File: src/rtl/alu_arb_if.sv
`default_nettype none
// ============================================================================
// Module      : alu_arb_if
// Description : Bundle of the two requester ports, the two response ports and
//               the shared-ALU port of alu_arb. The arbiter takes the slave
//               view; requesters and the ALU together take the master view.
// Revision    : 1.0 - initial release
// ============================================================================
interface alu_arb_if;
    logic        req0_vld;
    logic        req1_vld;
    logic        req0_rdy;
    logic        req1_rdy;
    logic [15:0] req0_a;
    logic [15:0] req0_b;
    logic [15:0] req1_a;
    logic [15:0] req1_b;
    logic [2:0]  req0_op;
    logic [2:0]  req1_op;
    logic [3:0]  req0_ctl;
    logic [3:0]  req1_ctl;
    logic        rsp0_vld;
    logic        rsp1_vld;
    logic        rsp0_rdy;
    logic        rsp1_rdy;
    logic [15:0] rsp_data;
    logic [4:0]  rsp_flags;
    logic [15:0] alu_a;
    logic [15:0] alu_b;
    logic [2:0]  alu_op;
    logic [3:0]  alu_ctl;
    logic [15:0] alu_out;
    logic [4:0]  alu_flags;

    modport master (
        output req0_vld, req1_vld, req0_a, req0_b, req1_a, req1_b,
               req0_op, req1_op, req0_ctl, req1_ctl, rsp0_rdy, rsp1_rdy,
               alu_out, alu_flags,
        input  req0_rdy, req1_rdy, rsp0_vld, rsp1_vld, rsp_data, rsp_flags,
               alu_a, alu_b, alu_op, alu_ctl
    );

    modport slave (
        input  req0_vld, req1_vld, req0_a, req0_b, req1_a, req1_b,
               req0_op, req1_op, req0_ctl, req1_ctl, rsp0_rdy, rsp1_rdy,
               alu_out, alu_flags,
        output req0_rdy, req1_rdy, rsp0_vld, rsp1_vld, rsp_data, rsp_flags,
               alu_a, alu_b, alu_op, alu_ctl
    );
endinterface
`default_nettype wire

File: src/rtl/alu_arb.sv
`default_nettype none
// ============================================================================
// Module      : alu_arb
// Description : Two-port arbiter in front of a shared combinational ALU.
//               IDLE accepts one request, EXEC captures the ALU result,
//               RESP holds the result until the granted requester takes it.
//               Ties are resolved round-robin by default; defining
//               ALU_ARB_FIXED_PRIO_EN makes port 0 always win a tie.
// Revision    : 1.0 - initial release
// ============================================================================
module alu_arb (
    input  wire logic clk,
    input  wire logic rst_n,
    alu_arb_if.slave  bus
);
    typedef enum logic [1:0] {
        IDLE = 2'd0,
        EXEC = 2'd1,
        RESP = 2'd2
    } state_t;

    state_t      state;
    state_t      state_nxt;
    logic        gnt_sel;      // port picked this cycle if a request is taken
    logic        gnt_port;     // port owning the outstanding operation
    logic        tie_pick;     // winner when both ports request at once
    logic        accept;
    logic        capture;
    logic [1:0]  req_rdy;
    logic [1:0]  rsp_vld;
    logic [15:0] opnd_a;
    logic [15:0] opnd_b;
    logic [2:0]  opnd_op;
    logic [3:0]  opnd_ctl;
    logic [15:0] result_data;
    logic [4:0]  result_flags;

`ifdef ALU_ARB_FIXED_PRIO_EN
    assign tie_pick = 1'b0;
`else
    logic last_gnt;

    // Remember the most recently accepted port; reset favours port 0 next.
    always_ff @(posedge clk) begin
        if (!rst_n) begin
            last_gnt <= 1'b1;
        end else if (accept) begin
            last_gnt <= gnt_sel;
        end
    end

    assign tie_pick = ~last_gnt;
`endif

    // A lone requester always wins; only a tie consults the priority rule.
    assign gnt_sel = (bus.req0_vld && bus.req1_vld) ? tie_pick : bus.req1_vld;

    // State register.
    always_ff @(posedge clk) begin
        if (!rst_n) begin
            state <= IDLE;
        end else begin
            state <= state_nxt;
        end
    end

    // Next-state and handshake decode; handshakes are forced low during reset.
    always_comb begin
        state_nxt = state;
        req_rdy   = 2'b00;
        rsp_vld   = 2'b00;
        accept    = 1'b0;
        capture   = 1'b0;
        case (state)
            IDLE: begin
                if (rst_n && (bus.req0_vld || bus.req1_vld)) begin
                    accept           = 1'b1;
                    req_rdy[gnt_sel] = 1'b1;
                    state_nxt        = EXEC;
                end
            end
            EXEC: begin
                capture   = 1'b1;
                state_nxt = RESP;
            end
            RESP: begin
                if (rst_n) begin
                    rsp_vld[gnt_port] = 1'b1;
                end
                if (gnt_port ? bus.rsp1_rdy : bus.rsp0_rdy) begin
                    state_nxt = IDLE;
                end
            end
            default: begin
                state_nxt = IDLE;
            end
        endcase
    end

    // Record which port owns the operation being served.
    always_ff @(posedge clk) begin
        if (!rst_n) begin
            gnt_port <= 1'b0;
        end else if (accept) begin
            gnt_port <= gnt_sel;
        end
    end

    // Operand register: loaded from the granted port at accept, held otherwise.
    always_ff @(posedge clk) begin
        if (!rst_n) begin
            opnd_a   <= '0;
            opnd_b   <= '0;
            opnd_op  <= '0;
            opnd_ctl <= '0;
        end else if (accept) begin
            if (gnt_sel) begin
                opnd_a   <= bus.req1_a;
                opnd_b   <= bus.req1_b;
                opnd_op  <= bus.req1_op;
                opnd_ctl <= bus.req1_ctl;
            end else begin
                opnd_a   <= bus.req0_a;
                opnd_b   <= bus.req0_b;
                opnd_op  <= bus.req0_op;
                opnd_ctl <= bus.req0_ctl;
            end
        end
    end

    // Result register: snapshot of the ALU during the single EXEC cycle.
    always_ff @(posedge clk) begin
        if (!rst_n) begin
            result_data  <= '0;
            result_flags <= '0;
        end else if (capture) begin
            result_data  <= bus.alu_out;
            result_flags <= bus.alu_flags;
        end
    end

    assign bus.req0_rdy  = req_rdy[0];
    assign bus.req1_rdy  = req_rdy[1];
    assign bus.rsp0_vld  = rsp_vld[0];
    assign bus.rsp1_vld  = rsp_vld[1];
    assign bus.rsp_data  = result_data;
    assign bus.rsp_flags = result_flags;
    assign bus.alu_a     = opnd_a;
    assign bus.alu_b     = opnd_b;
    assign bus.alu_op    = opnd_op;
    assign bus.alu_ctl   = opnd_ctl;
endmodule
`default_nettype wire
File: src/flat_wrapper.sv
// flat-port wrapper written by rule: the top's interface ports become plain ports
module alu_arb_flat 
  (clk, rst_n, bus_req0_vld, bus_req1_vld, bus_req0_a, bus_req0_b, bus_req1_a, bus_req1_b, bus_req0_op, bus_req1_op, bus_req0_ctl, bus_req1_ctl, bus_rsp0_rdy, bus_rsp1_rdy, bus_alu_out, bus_alu_flags, bus_req0_rdy, bus_req1_rdy, bus_rsp0_vld, bus_rsp1_vld, bus_rsp_data, bus_rsp_flags, bus_alu_a, bus_alu_b, bus_alu_op, bus_alu_ctl);
  alu_arb_if bus_i ();
  input  wire logic clk;
  input  wire logic rst_n;
  input wire logic [$bits(bus_i.req0_vld)-1:0] bus_req0_vld;
  input wire logic [$bits(bus_i.req1_vld)-1:0] bus_req1_vld;
  input wire logic [$bits(bus_i.req0_a)-1:0] bus_req0_a;
  input wire logic [$bits(bus_i.req0_b)-1:0] bus_req0_b;
  input wire logic [$bits(bus_i.req1_a)-1:0] bus_req1_a;
  input wire logic [$bits(bus_i.req1_b)-1:0] bus_req1_b;
  input wire logic [$bits(bus_i.req0_op)-1:0] bus_req0_op;
  input wire logic [$bits(bus_i.req1_op)-1:0] bus_req1_op;
  input wire logic [$bits(bus_i.req0_ctl)-1:0] bus_req0_ctl;
  input wire logic [$bits(bus_i.req1_ctl)-1:0] bus_req1_ctl;
  input wire logic [$bits(bus_i.rsp0_rdy)-1:0] bus_rsp0_rdy;
  input wire logic [$bits(bus_i.rsp1_rdy)-1:0] bus_rsp1_rdy;
  input wire logic [$bits(bus_i.alu_out)-1:0] bus_alu_out;
  input wire logic [$bits(bus_i.alu_flags)-1:0] bus_alu_flags;
  output wire logic [$bits(bus_i.req0_rdy)-1:0] bus_req0_rdy;
  output wire logic [$bits(bus_i.req1_rdy)-1:0] bus_req1_rdy;
  output wire logic [$bits(bus_i.rsp0_vld)-1:0] bus_rsp0_vld;
  output wire logic [$bits(bus_i.rsp1_vld)-1:0] bus_rsp1_vld;
  output wire logic [$bits(bus_i.rsp_data)-1:0] bus_rsp_data;
  output wire logic [$bits(bus_i.rsp_flags)-1:0] bus_rsp_flags;
  output wire logic [$bits(bus_i.alu_a)-1:0] bus_alu_a;
  output wire logic [$bits(bus_i.alu_b)-1:0] bus_alu_b;
  output wire logic [$bits(bus_i.alu_op)-1:0] bus_alu_op;
  output wire logic [$bits(bus_i.alu_ctl)-1:0] bus_alu_ctl;
  assign bus_i.req0_vld = bus_req0_vld;
  assign bus_i.req1_vld = bus_req1_vld;
  assign bus_i.req0_a = bus_req0_a;
  assign bus_i.req0_b = bus_req0_b;
  assign bus_i.req1_a = bus_req1_a;
  assign bus_i.req1_b = bus_req1_b;
  assign bus_i.req0_op = bus_req0_op;
  assign bus_i.req1_op = bus_req1_op;
  assign bus_i.req0_ctl = bus_req0_ctl;
  assign bus_i.req1_ctl = bus_req1_ctl;
  assign bus_i.rsp0_rdy = bus_rsp0_rdy;
  assign bus_i.rsp1_rdy = bus_rsp1_rdy;
  assign bus_i.alu_out = bus_alu_out;
  assign bus_i.alu_flags = bus_alu_flags;
  assign bus_req0_rdy = bus_i.req0_rdy;
  assign bus_req1_rdy = bus_i.req1_rdy;
  assign bus_rsp0_vld = bus_i.rsp0_vld;
  assign bus_rsp1_vld = bus_i.rsp1_vld;
  assign bus_rsp_data = bus_i.rsp_data;
  assign bus_rsp_flags = bus_i.rsp_flags;
  assign bus_alu_a = bus_i.alu_a;
  assign bus_alu_b = bus_i.alu_b;
  assign bus_alu_op = bus_i.alu_op;
  assign bus_alu_ctl = bus_i.alu_ctl;
  alu_arb u_core (.clk(clk), .rst_n(rst_n), .bus(bus_i));
endmodule
File: config.mk
export PLATFORM = ihp-sg13g2
export DESIGN_NAME = alu_arb_flat
export DESIGN_NICKNAME = d
export VERILOG_FILES = /design/src/rtl/alu_arb_if.sv /design/src/rtl/alu_arb.sv /design/src/flat_wrapper.sv
export SDC_FILE = /design/constraint.sdc
export NUM_CORES = 1
export LEC_CHECK = 0
export BUFFER_PORTS_ARGS = -buffer_cell sg13g2_buf_2
export CAP_MARGIN = 20
export CORE_UTILIZATION = 42
export CTS_CLUSTER_DIAMETER = 50
export DETAILED_ROUTE_END_ITERATION = 16
export PLACE_DENSITY = 0.72
export RECOVER_POWER = 25
export SETUP_SLACK_MARGIN = 0.15
export SYNTH_ARGS = -nofsm -noshare
export SYNTH_HDL_FRONTEND = slang
export SYNTH_SLANG_ARGS = --single-unit
export TNS_END_PERCENT = 50
File: constraint.sdc
create_clock -name clk -period 2 [get_ports clk]
set_input_delay 0.6 -clock clk [delete_from_list [all_inputs] [get_ports clk]]
set_output_delay 0.6 -clock clk [all_outputs]
set_load 0.005 [all_outputs]
# Yosys cells after proc, flatten, opt, wreduce, memory -nomap -nowiden
# Cells that the tools add are included.
# totals
regBits,64
latchBits,0
ramBits,0
rom_bits,0
inputBits,105
out_inout_bits,64
wordCells,45
mem_count,0
# op_classes
n_addsub,0
mul,0
n_div,0
order_cmp,4
eq_ne,4
shifts,0
n_mux,20
bitwise,1
reduce_logical,7
# ops
operator,n
$mux 16,2
$mux 2,6
$mux 1,7
$pmux 2 s3,1
$logic_and 1x1->1,4
$lt 1x2->1 const B,2
$mux 4,1
$ne 2x1->1 const B,2
$mux 3,1
$demux 1 s1,2
$eq 2x1->1 const B,1
$eq 2x2->1 const B,1
$ge 1x1->1 const B,2
$logic_not 2->1,1
$reduce_and 2->1,1
$logic_or 1x1->1,1
$not 1->1,1

# Depth between registers and ports, before layout
# Gate-level depths: netlist of run 1.
# depth
ltp_word,8
ltp_mapped,6
mapped_depth_nobuf,4

# Worst setup path after synthesis of run 1
# No wires, ideal clock.
# synth_timing
path_kind,input port to output port
from,in rst_n
to,out bus_req0_rdy
arrival_time_ns,1.143
required_ns,1.400
setup_slack_ns,0.257
stages,6
path_buffers,3
cell_sequence,buf_8 -> inv_8 -> nor4_2 -> buf_8 -> buf_16 -> nor2b_1
# synth_between
elab_chain_len,3
# synth_lines
item,line_no,rtl
"start, declared",flat_wrapper.sv:6,input wire logic rst_n;
$logic_and 1x1->1,alu_arb.sv:76,if (rst_n && (bus.req0_vld || bus.req1_vld)) begin
$mux 2,alu_arb.sv:76,
$mux 2,alu_arb.sv:74,case (state)
"end, declared",flat_wrapper.sv:21,output wire logic [$bits(bus_i.req0_rdy)-1:0] bus_req0_rdy;
# No other way between the ends.

# Worst setup path in the final report of run 1
# Ends and elaborated chain as after synthesis.

==> run summary, run 1 <==
CP max stage delay: 150 ps
Sequential share of the synthesized area: 51.8%
Pre-antenna DRT Iters: 4
Placed cell area: 7840 µm²
Pwr dens: 405 nW/µm²
Fill cells: 764
Setup Skew: 4.17 ps
Reg area: 3140 µm²
Initial antenna violation count: 0
Vias in the first global route: 2974
TAP cells: 0
XOR/XNOR share of the synthesized area: 0%
Gpl congestion: 0.576
Crit-path slowest cell: nor4_1
Total Nets Final: 651
Max-cap violations: 0
Total negative slack: 0 ps
Max-fanout violation count: 1
CTS Hold Bufs: 0
Share of layout cells above drive strength 1: 31.3%
Die area: 24100 µm²
CTS tree: built
GRT Total Usage: 7.55%
Die width: 155 µm
Reg clk slew, reported paths: 30 ps
Cells after Synth: 287
Multiplexer share of the synthesized area: 23.4%
Setup Viol. Count Final: 0
Final min period: 1840 ps
Vert. Die Dim: 155 µm
Finished Core Util: 58.6%
Clk root buf: buf_4
Seq cells post-synth: 64
CP Class: in -> out
Worst-Margin Slew: 296 ps
Status: finished, violations left
Startpoint Class: primary input
HPWL Detailed: 11200 µm
Number of port buffers: 168
Core area: 14000 µm²
Power Total: 0.00332 W
Num CTS Buffers: 17
Initial core utilization: 43.3%
Num ports: 169
Final global-route overflow total: 0
Largest net degree at the start of global routing: 17
P_leak: 411 nW
Multi-input combinational cell area: 2470 µm²
Via count: 2640
Max Buffers Root-to-Sink: 2
# diodes: 0
Crit path required time: 1400 ps
CP Capture Type: output pin
Final number of hold-violating endpoints: 0
Crit path max-delay family: buffers and inverters
Routed Antenna Nets: 0
CP Buf/Inv Count: 4
Max Clk Rate: 543 MHz
Simple-gate portion of the synthesized area: 13.7%
WL per Instance: 24.4 µm
CTS H-Tree Depth: 4
Yosys warning count: 1
HP Class: reg -> reg
Failing checks: max-fanout violations
Rows: 31
Residual DRC: 0
Final Cycle Share: 92.2%
Syn Area/Cell: 21.1 µm²
Max Slew Vio Count: 0
Final WL: 13300 µm
Post-Syn Area: 6060 µm²
Slew HR: 88.2%
Distinct cell type count after synthesis: 20
Clock latency on the worst-skew pair: 330 ps
RSZ-0062 raised after global routing: false
CP Cell Sequence: buf_4, inv_8, nor4_1, buf_1, nor2b_2, buf_2
Max FO, Critical Path: 6
Drt via density: 4.85
First-pass GRT wire length: 20000 µm
VDD IR max: 5940 µV
P&R area growth vs syn: 35.5%
Clock sinks: 64
Final Cell Area: 8210 µm²
Compound-Gate Fraction of Synth Area: 3.83%
Worst Hold Slack: 303 ps
Initial DRC Count: 100
CP arrival: 1240 ps
Main combinational cell family by area after synthesis: multiplexers
## cell usage in the layout, fill, tap and decap left out
master / n
a21oi_1: 23
a21oi_2: 1
and2_1: 39
and3_1: 1
buf_1: 49
buf_2: 148
buf_4: 2
buf_8: 16
dfrbpq_1: 64
inv_1: 2
inv_8: 1
mux2_1: 78
nand2_1: 22
nand2_2: 1
nand2b_1: 24
nand3_1: 1
nor2_1: 3
nor2b_1: 2
nor2b_2: 1
nor4_1: 1
o21ai_1: 1
tiehi: 64
## registers in the layout (all words and copies together) (netlist names)
register              count
u_core.bus.alu_b         16
u_core.last_gnt           1
u_core.bus.alu_a         16
u_core.bus.rsp_flags      5
u_core.gnt_port           1
u_core.bus.alu_op         3
u_core.state              2
u_core.bus.rsp_data      16
u_core.bus.alu_ctl        4
## cells by family (layout without fill, tap and decap cells)
logic type | Yosys count | in the layout
mux | 78 | 78
simple gates | 95 | 95
other cells | 1 | 64
buf+inv | 24 | 218
flops | 64 | 64
compound gates | 25 | 25
## per-stage QoR
stage | setup slack [ps] | instances
2_1_floorplan | 257 | 350
3_3_place_gp | 180 | 526
3_5_place_dp | 107 | 526
4_1_cts | 153 | 543
5_1_grt | 98.4 | 544
6_report | 157 | 544
## cells in the mapped netlist
cell / number / area, µm²
inv_8: 1 / 18.1
buf_2: 3 / 27.2
nor2b_1: 3 / 27.2
dfrbpq_1: 64 / 3140
mux2_1: 78 / 1420
nand3_1: 1 / 9.07
nor2_1: 3 / 21.8
inv_1: 2 / 10.9
nand2b_1: 24 / 218
tiehi: 1 / 7.26
o21ai_1: 1 / 9.07
buf_8: 6 / 142
nand2_1: 23 / 167
a21oi_1: 23 / 209
and2_1: 39 / 354
nor4_2: 1 / 21.8
buf_16: 4 / 181
buf_1: 8 / 58.1
and3_1: 1 / 12.7
a21oi_2: 1 / 14.5
## metal layers
layer	routed length (µm)	part of all wire, %	GRT usage [%]
Metal2	7200	54	18.3
Metal3	5940	45	12.5
Metal4	123	0.93	0.0953
Metal5	8	0.060	0
## final timing paths
kind | startpoint | end | slack, ps | cells past startpoint
max | rst_n | bus_req0_rdy | 160 | 6
min | u_core.bus.rsp_data[3] | u_core.bus.rsp_data[3] | 300 | 2
max reg2reg | u_core.state[0] | u_core.bus.alu_b[1] | 620 | 6
min reg2reg | u_core.bus.rsp_data[3] | u_core.bus.rsp_data[3] | 300 | 2
## repair_timing
item,4_1_cts,5_1_grt
gates resized for setup,0,3
setup endpoints to repair,0,2
setup buffers,0,1
## tightest hold or removal path, stage by stage, from the launching register on
cell and delay [ps]:
dfrbpq_1 180, nand2b_1 40, a21oi_1 50
## layout make-up
| type | count | area share [%] |
|---|---|---|
| Sequential cell | 64 | 38.2 |
| Multi-Input combinational cell | 198 | 30.2 |
| Timing Repair Buffer | 198 | 20.9 |
| Tie cell | 64 | 5.66 |
| Clock buffer | 17 | 4.77 |
| Inverter | 3 | 0.354 |
## power by group
group / switching, W / internal (W) / total (W)
logic: 0.000180 / 0.000272 / 0.000451
registers: 0.0000388 / 0.00189 / 0.00193
clock network: 0.000341 / 0.000601 / 0.000943
Note: power is estimated with default switching activity, not from simulation.
==> inputs of run 2 (changes only) <==
--- a/config.mk
+++ b/config.mk
@@ -5,12 +5,13 @@
 export SDC_FILE = /design/constraint.sdc
 export NUM_CORES = 1
 export LEC_CHECK = 0
+export ABC_AREA = 1
 export BUFFER_PORTS_ARGS = -buffer_cell sg13g2_buf_2
 export CAP_MARGIN = 20
 export CORE_UTILIZATION = 42
 export CTS_CLUSTER_DIAMETER = 50
 export DETAILED_ROUTE_END_ITERATION = 16
-export PLACE_DENSITY = 0.72
+export PLACE_DENSITY = 0.71
 export RECOVER_POWER = 25
 export SETUP_SLACK_MARGIN = 0.15
 export SYNTH_ARGS = -nofsm -noshare
==> run 2 against run 1 <==
  * The run still ends with max-fanout violations unresolved
  * Critical path depth is the same
  * Critical path type unchanged
  * Sequential power grew 4%
  * Register-to-register slack gained 80 ps
  * Synthesized area grew 10%
==> run summary, run 2 <==
Status: finished, violations left
Failing checks: max-fanout violations
Most frequent cells in the layout: buf_2, nand2_1, dfrbpq_1, tiehi, buf_1
Setup Fix Bufs, Post-CTS: 0 (unchanged)
HP Start: u_core.bus.rsp_data[3]
Reg2Reg Depth: 9 (+3)
Final min period: 1790 ps (-50.0 ps)
# diodes: 0 (unchanged)
Cells after Synth: 462 (+61%)
Num ports: 169 (unchanged)
Hold depth: 2 (unchanged)
Drt via density: 4.86 (+0.14%)
Total negative slack: 0 ps (unchanged)
Slew HR: 89.9% (+1.7 points)
Via count: 3538 (+34%)
Seq cells post-synth: 64 (unchanged)
P_leak: 464 nW (+13%)
Synth top cells by count: nand2_1, dfrbpq_1, nor2b_1, nand3_1, nand2_2
Syn Area/Cell: 14.5 µm² (-31%)
P&R area growth vs syn: 35.3%
Largest net degree at the start of global routing: 17 (unchanged)
Vert. Die Dim: 161 µm (+3.9%)
Number of port buffers: 168 (unchanged)
Clock sinks: 64 (unchanged)
WL per Instance: 22.1 µm (-9.2%)
Final global-route overflow total: 0 (unchanged)
Residual DRC: 0 (unchanged)
Share of layout cells above drive strength 1: 34.5% (+3.2 points)
CTS Hold Bufs: 0 (unchanged)
RSZ-0062 raised after global routing: false
Max Clk Rate: 558 MHz (+2.8%)
Clk root buf: buf_4
Max-cap violations: 0 (unchanged)
Num CTS Buffers: 17 (unchanged)
Gpl congestion: 0.547 (-5.0%)
Die width: 161 µm (+3.9%)
Final number of hold-violating endpoints: 0 (unchanged)
Sequential share of the synthesized area: 46.9% (-4.8 points)
CP Class: in -> out
Vias in the first global route: 3739 (+26%)
Pre-antenna DRT Iters: 4 (unchanged)
Post-CTS Resized: 0 (unchanged)
Top-count cell post-synth: nand2_1
First-pass GRT wire length: 24600 µm (+23%)
Hold Path Sink: u_core.bus.rsp_data[3]
Synth area leader: dfrbpq_1
Pwr dens: 392 nW/µm² (-3.3%)
Top cells by area, synth: dfrbpq_1, nand2_1, nor2b_2
Routed Antenna Nets: 0 (unchanged)
Final WL: 16100 µm (+21%)
Startpoint Class: primary input
Rows: 33 (+6.5%)
RR Startpoint: u_core.state[1]
Yosys warning count: 1 (unchanged)
CP arrival: 1190 ps (-50 ps)
VDD IR max: 7410 µV (+25%)
Synth top area share: 46.9% (-4.8 points)
HPWL Detailed: 13500 µm (+20%)
Crit path required time: 1400 ps (about the same)
Slack of the worst reg-to-reg path: 700 ps (+80 ps)
Final setup margin: 207 ps (+50.0 ps)
Leading cell type in the layout, fill and taps excluded: buf_2
Initial core utilization: 42.6% (-0.65 points)
Post-synth top flop: dfrbpq_1
Distinct cell type count after synthesis: 19 (-5.0%)
CP Capture Type: output pin
Setup Viol. Count Final: 0 (unchanged)
CTS tree: built
Max Buffers Root-to-Sink: 2 (unchanged)
Reg clk slew, reported paths: 30 ps (about the same)
Total Nets Final: 835 (+28%)
Clock latency on the worst-skew pair: 330 ps (about the same)
Max Slew Vio Count: 0 (unchanged)
Fill cells: 914 (+20%)
Die area: 26000 µm² (+8.0%)
TAP cells: 0 (unchanged)
Max-fanout violation count: 1 (unchanged)
Core area: 15700 µm² (+12%)
Post-Syn Area: 6680 µm² (+10%)
Max FO, Critical Path: 6 (unchanged)
GRT Total Usage: 8.39% (+0.84 points)
RR Endpoint: u_core.bus.alu_ctl[3]
Dpl ws: 220 ps (+114 ps)
Setup Skew: 4.33 ps (+0.157 ps)
Final Cycle Share: 89.7% (-2.5 points)
Worst-Margin Slew: 253 ps (-43.0 ps)
CTS H-Tree Depth: 4 (unchanged)
Worst Hold Slack: 331 ps (+27.4 ps)
Initial antenna violation count: 0 (unchanged)
Initial DRC Count: 153 (+53%)
HP Class: reg -> reg
## run 2: per-layer routing
layer	wire, µm	up-vias	track usage, %	part of all wire (%)
Metal1	-	1961	-	-
Metal2	9380	1542	22.2	58
Metal3	6580	35	12.5	41
Metal4	156	0	0	0.97
Metal5	0	-	0	0
## run 2: cells by family (layout without fill, tap and decap cells)
| family | count (synthesis) | count (layout) | synth area share [%] |
|---|---|---|---|
| AOI/OAI and AO/OA | 43 | 43 | 5.84 |
| buffers and inverters | 60 | 263 | 7.55 |
| DFF | 64 | 64 | 46.9 |
| other | 1 | 64 | 0.109 |
| and+or+nand+nor | 294 | 294 | 39.6 |
## run 2: worst max-delay path by stage
stage | from | endpoint | slack, ps
after floorplan | rst_n | bus_req1_rdy | 280
after global placement | bus_req1_vld | u_core.bus.alu_a[1] | 290
after detailed placement | bus_req1_vld | u_core.bus.alu_a[1] | 220
after CTS | bus_req0_vld | bus_req1_rdy | 290
after global routing | rst_n | bus_req1_rdy | 130
final | rst_n | bus_req1_rdy | 210
## run 2: critical path, cell delays in order
cell and delay [ps]:
buf_1 130, nand2_2 70, nor2_1 150, nand2b_1 120, inv_1 50, buf_2 80
## run 2: area by class of cell
class | instances | area [µm²] | share of cell area, %
tie cells | 64 | 464 | 5.14
clock buffers | 17 | 392 | 4.33
flip-flops and latches | 64 | 3140 | 34.7
repair buffers | 218 | 1870 | 20.7
inverters | 28 | 152 | 1.69
multi-input cells | 337 | 3030 | 33.5
## run 2: where the power goes
| group | switching [W] | internal [W] |
|---|---|---|
| registers | 0.0000611 | 0.00194 |
| logic | 0.000287 | 0.000292 |
| clock network | 0.000359 | 0.000601 |
## run 2: per-stage QoR
stage               power [W]  instances  utilization (%)  cell area (µm²)
floorplan             0.00234        525                -             7140
detailed placement    0.00261        711             55.4             8680
finish                0.00354        728             57.6             9040
global placement      0.00259        711             55.4             8680
global route          0.00370        728             57.6             9040
CTS                   0.00358        728             57.9             9080
==> inputs of run 3 (changes only) <==
--- a/config.mk
+++ b/config.mk
@@ -11,6 +11,9 @@
 export CORE_UTILIZATION = 42
 export CTS_CLUSTER_DIAMETER = 50
 export DETAILED_ROUTE_END_ITERATION = 16
+export GPL_TIMING_DRIVEN = 0
+export HOLD_SLACK_MARGIN = 0.03
+export MAX_ROUTING_LAYER = Metal4
 export PLACE_DENSITY = 0.71
 export RECOVER_POWER = 25
 export SETUP_SLACK_MARGIN = 0.15
==> run 3 against run 2 <==
  * Flip-flop and latch count stayed put
  * The run still ends with max-fanout violations unresolved
  * Highest routed layer unchanged
  * Total power is 2.2% higher
  * First-iteration DRC count fell by 16%
==> run summary, run 3 (synthesis gave the netlist of run 2 again) <==
Reg clk slew, reported paths: 30 ps (about the same)
Max FO, Critical Path: 5 (-1)
HP Class: reg -> reg
Num CTS Buffers: 17 (unchanged)
HPWL Detailed: 14000 µm (+3.5%)
Max-cap violations: 0 (unchanged)
Share of layout cells above drive strength 1: 38.0% (+3.5 points)
Max-fanout violation count: 1 (unchanged)
Setup Skew: 2.44 ps (-1.89 ps)
Crit-path slowest cell: buf_8
WL Metal2: 9810 µm (+4.6%)
Via count: 3719 (+5.1%)
Rows: 33 (unchanged)
Metal4 wire length: 281 µm (+80%)
Startpoint Class: primary input
Num ports: 169 (unchanged)
CP Cell Sequence: buf_16, buf_16, nand2_2, nor2_2, buf_8, buf_16, nand2b_1, buf_1, buf_1, buf_1, buf_2, buf_1, buf_1, buf_1, buf_1, buf_1, buf_2, buf_1, buf_1, buf_2, buf_2, buf_1, nand3_1
TAP cells: 0 (unchanged)
P&R area growth vs syn: 43.9%
Vert. Die Dim: 161 µm (unchanged)
Total Nets Final: 873 (+4.6%)
First-pass GRT wire length: 26200 µm (+6.8%)
Max Slew Vio Count: 0 (unchanged)
Reg area: 3140 µm² (unchanged)
CP arrival: 2140 ps (+950 ps)
CTS H-Tree Depth: 4 (unchanged)
GRT Total Usage: 12.4% (+4.1 points)
Detail Route Metal3 WL: 7180 µm (+9.0%)
Finished Core Util: 61.3% (+3.7 points)
RSZ-0062 raised after global routing: true
Pre-antenna DRT Iters: 4 (unchanged)
Initial DRC Count: 128 (-16%)
Total negative slack: 0 ps (unchanged)
Final WL: 17300 µm (+7.1%)
Routed Antenna Nets: 0 (unchanged)
Final setup margin: 59.7 ps (-147 ps)
Final number of hold-violating endpoints: 0 (unchanged)
Most frequent cells in the layout: buf_2, nand2_1, buf_1, dfrbpq_1, tiehi
Pwr dens: 376 nW/µm² (-3.9%)
WL per Instance: 22.5 µm (+1.8%)
# diodes: 0 (unchanged)
CP Capture Type: flop
CTS Hold Bufs: 0 (unchanged)
Slew HR: 89.6% (-0.35 points)
Status: finished, violations left
Final global-route overflow total: 0 (unchanged)
Die area: 26000 µm² (unchanged)
Crit path required time: 2200 ps (+800 ps)
CP max stage delay: 100 ps (-50 ps)
CP Class: in -> reg
Max Used Layer: Metal4
Multi-input combinational cell area: 3040 µm² (+0.48%)
Initial core utilization: 42.6% (unchanged)
Final Cycle Share: 97.0% (+7.4 points)
Number of port buffers: 166 (-1.2%)
Max Clk Rate: 515 MHz (-7.6%)
Worst Hold Slack: 331 ps (+0.122 ps)
Initial antenna violation count: 0 (unchanged)
Die width: 161 µm (unchanged)
Max Buffers Root-to-Sink: 2 (unchanged)
Worst-Margin Slew: 261 ps (+8.75 ps)
Critical Path Most Common Cell: buf_1
Residual DRC: 0 (unchanged)
Clk root buf: buf_4
Failing checks: max-fanout violations
Setup Viol. Count Final: 0 (unchanged)
Clock latency on the worst-skew pair: 330 ps (about the same)
Core area: 15700 µm² (unchanged)
Final min period: 1940 ps (+147 ps)
P_leak: 442 nW (-4.8%)
Drt via density: 4.86 (about the same)
Clock sinks: 64 (unchanged)
Largest net degree at the start of global routing: 17 (unchanged)
Dpl ws: -427 ps (-648 ps)
Gpl congestion: 0.696 (+27%)
Vias in the first global route: 3870 (+3.5%)
CTS tree: built
VDD IR max: 11200 µV (+51%)
Leading cell type in the layout, fill and taps excluded: buf_2
Fill cells: 875 (-4.3%)
## run 3: cell types whose count changed in the layout (fill, tap and decap cells not counted)
cell     before  now
buf_8        16   24
buf_16        0    3
buf_1        61   64
inv_1        28   27
nand2_1     126  125
nand2_2      39   40
inv_2         0    1
buf_2       157  181
nor2_1        6    3
nor2_2        1    4
## run 3: critical path, delay by kind of cell
kind                   cells  cell delay [ps]
buffers and inverters     19             1270
AND/OR/NAND/NOR            4              240
## run 3: final cells by class
class	instances	share of cell area, %
Buffer	32	4.04
Clock buffer	17	4.07
Inverter	28	1.60
Multi-Input combinational cell	337	31.6
Sequential cell	64	32.6
Tie cell	64	4.83
Timing Repair Buffer	224	21.2
## run 3: where the power goes
part	total (W)	internal, W	switching [W]
clock	0.000963	0.000601	0.000362
sequential	0.00200	0.00194	0.0000551
combinational	0.000661	0.000351	0.000310
## run 3: metrics by stage
step,cells,area (µm²),power [W]
2_1_floorplan,525,7140,0.00234
3_3_place_gp,691,8650,0.00260
3_5_place_dp,722,8870,0.00264
4_1_cts,757,9480,0.00364
5_1_grt,766,9620,0.00379
6_report,766,9620,0.00362
## run 3: what timing repair did
item | 4_1_cts | 5_1_grt
endpoints found under the setup margin | 2 | 3
setup buffers | 18 | 9
pin swaps | 2 | 2
gates resized for setup | 13 | 10
## run 3: layer usage
layer / up-vias / track usage, %
Metal5: - / -
Metal4: 0 / 0
Metal3: 61 / 13.6
Metal2: 1622 / 23.4
Metal1: 2036 / -
## run 3: final timing paths
path	from	endpoint	slack (ps)	depth (start not counted)
max	rst_n	u_core.last_gnt	60	23
max reg2reg	u_core.state[1]	u_core.last_gnt	140	22
min reg2reg	u_core.bus.rsp_data[15]	u_core.bus.rsp_data[15]	330	2
min	u_core.bus.rsp_data[15]	u_core.bus.rsp_data[15]	330	2
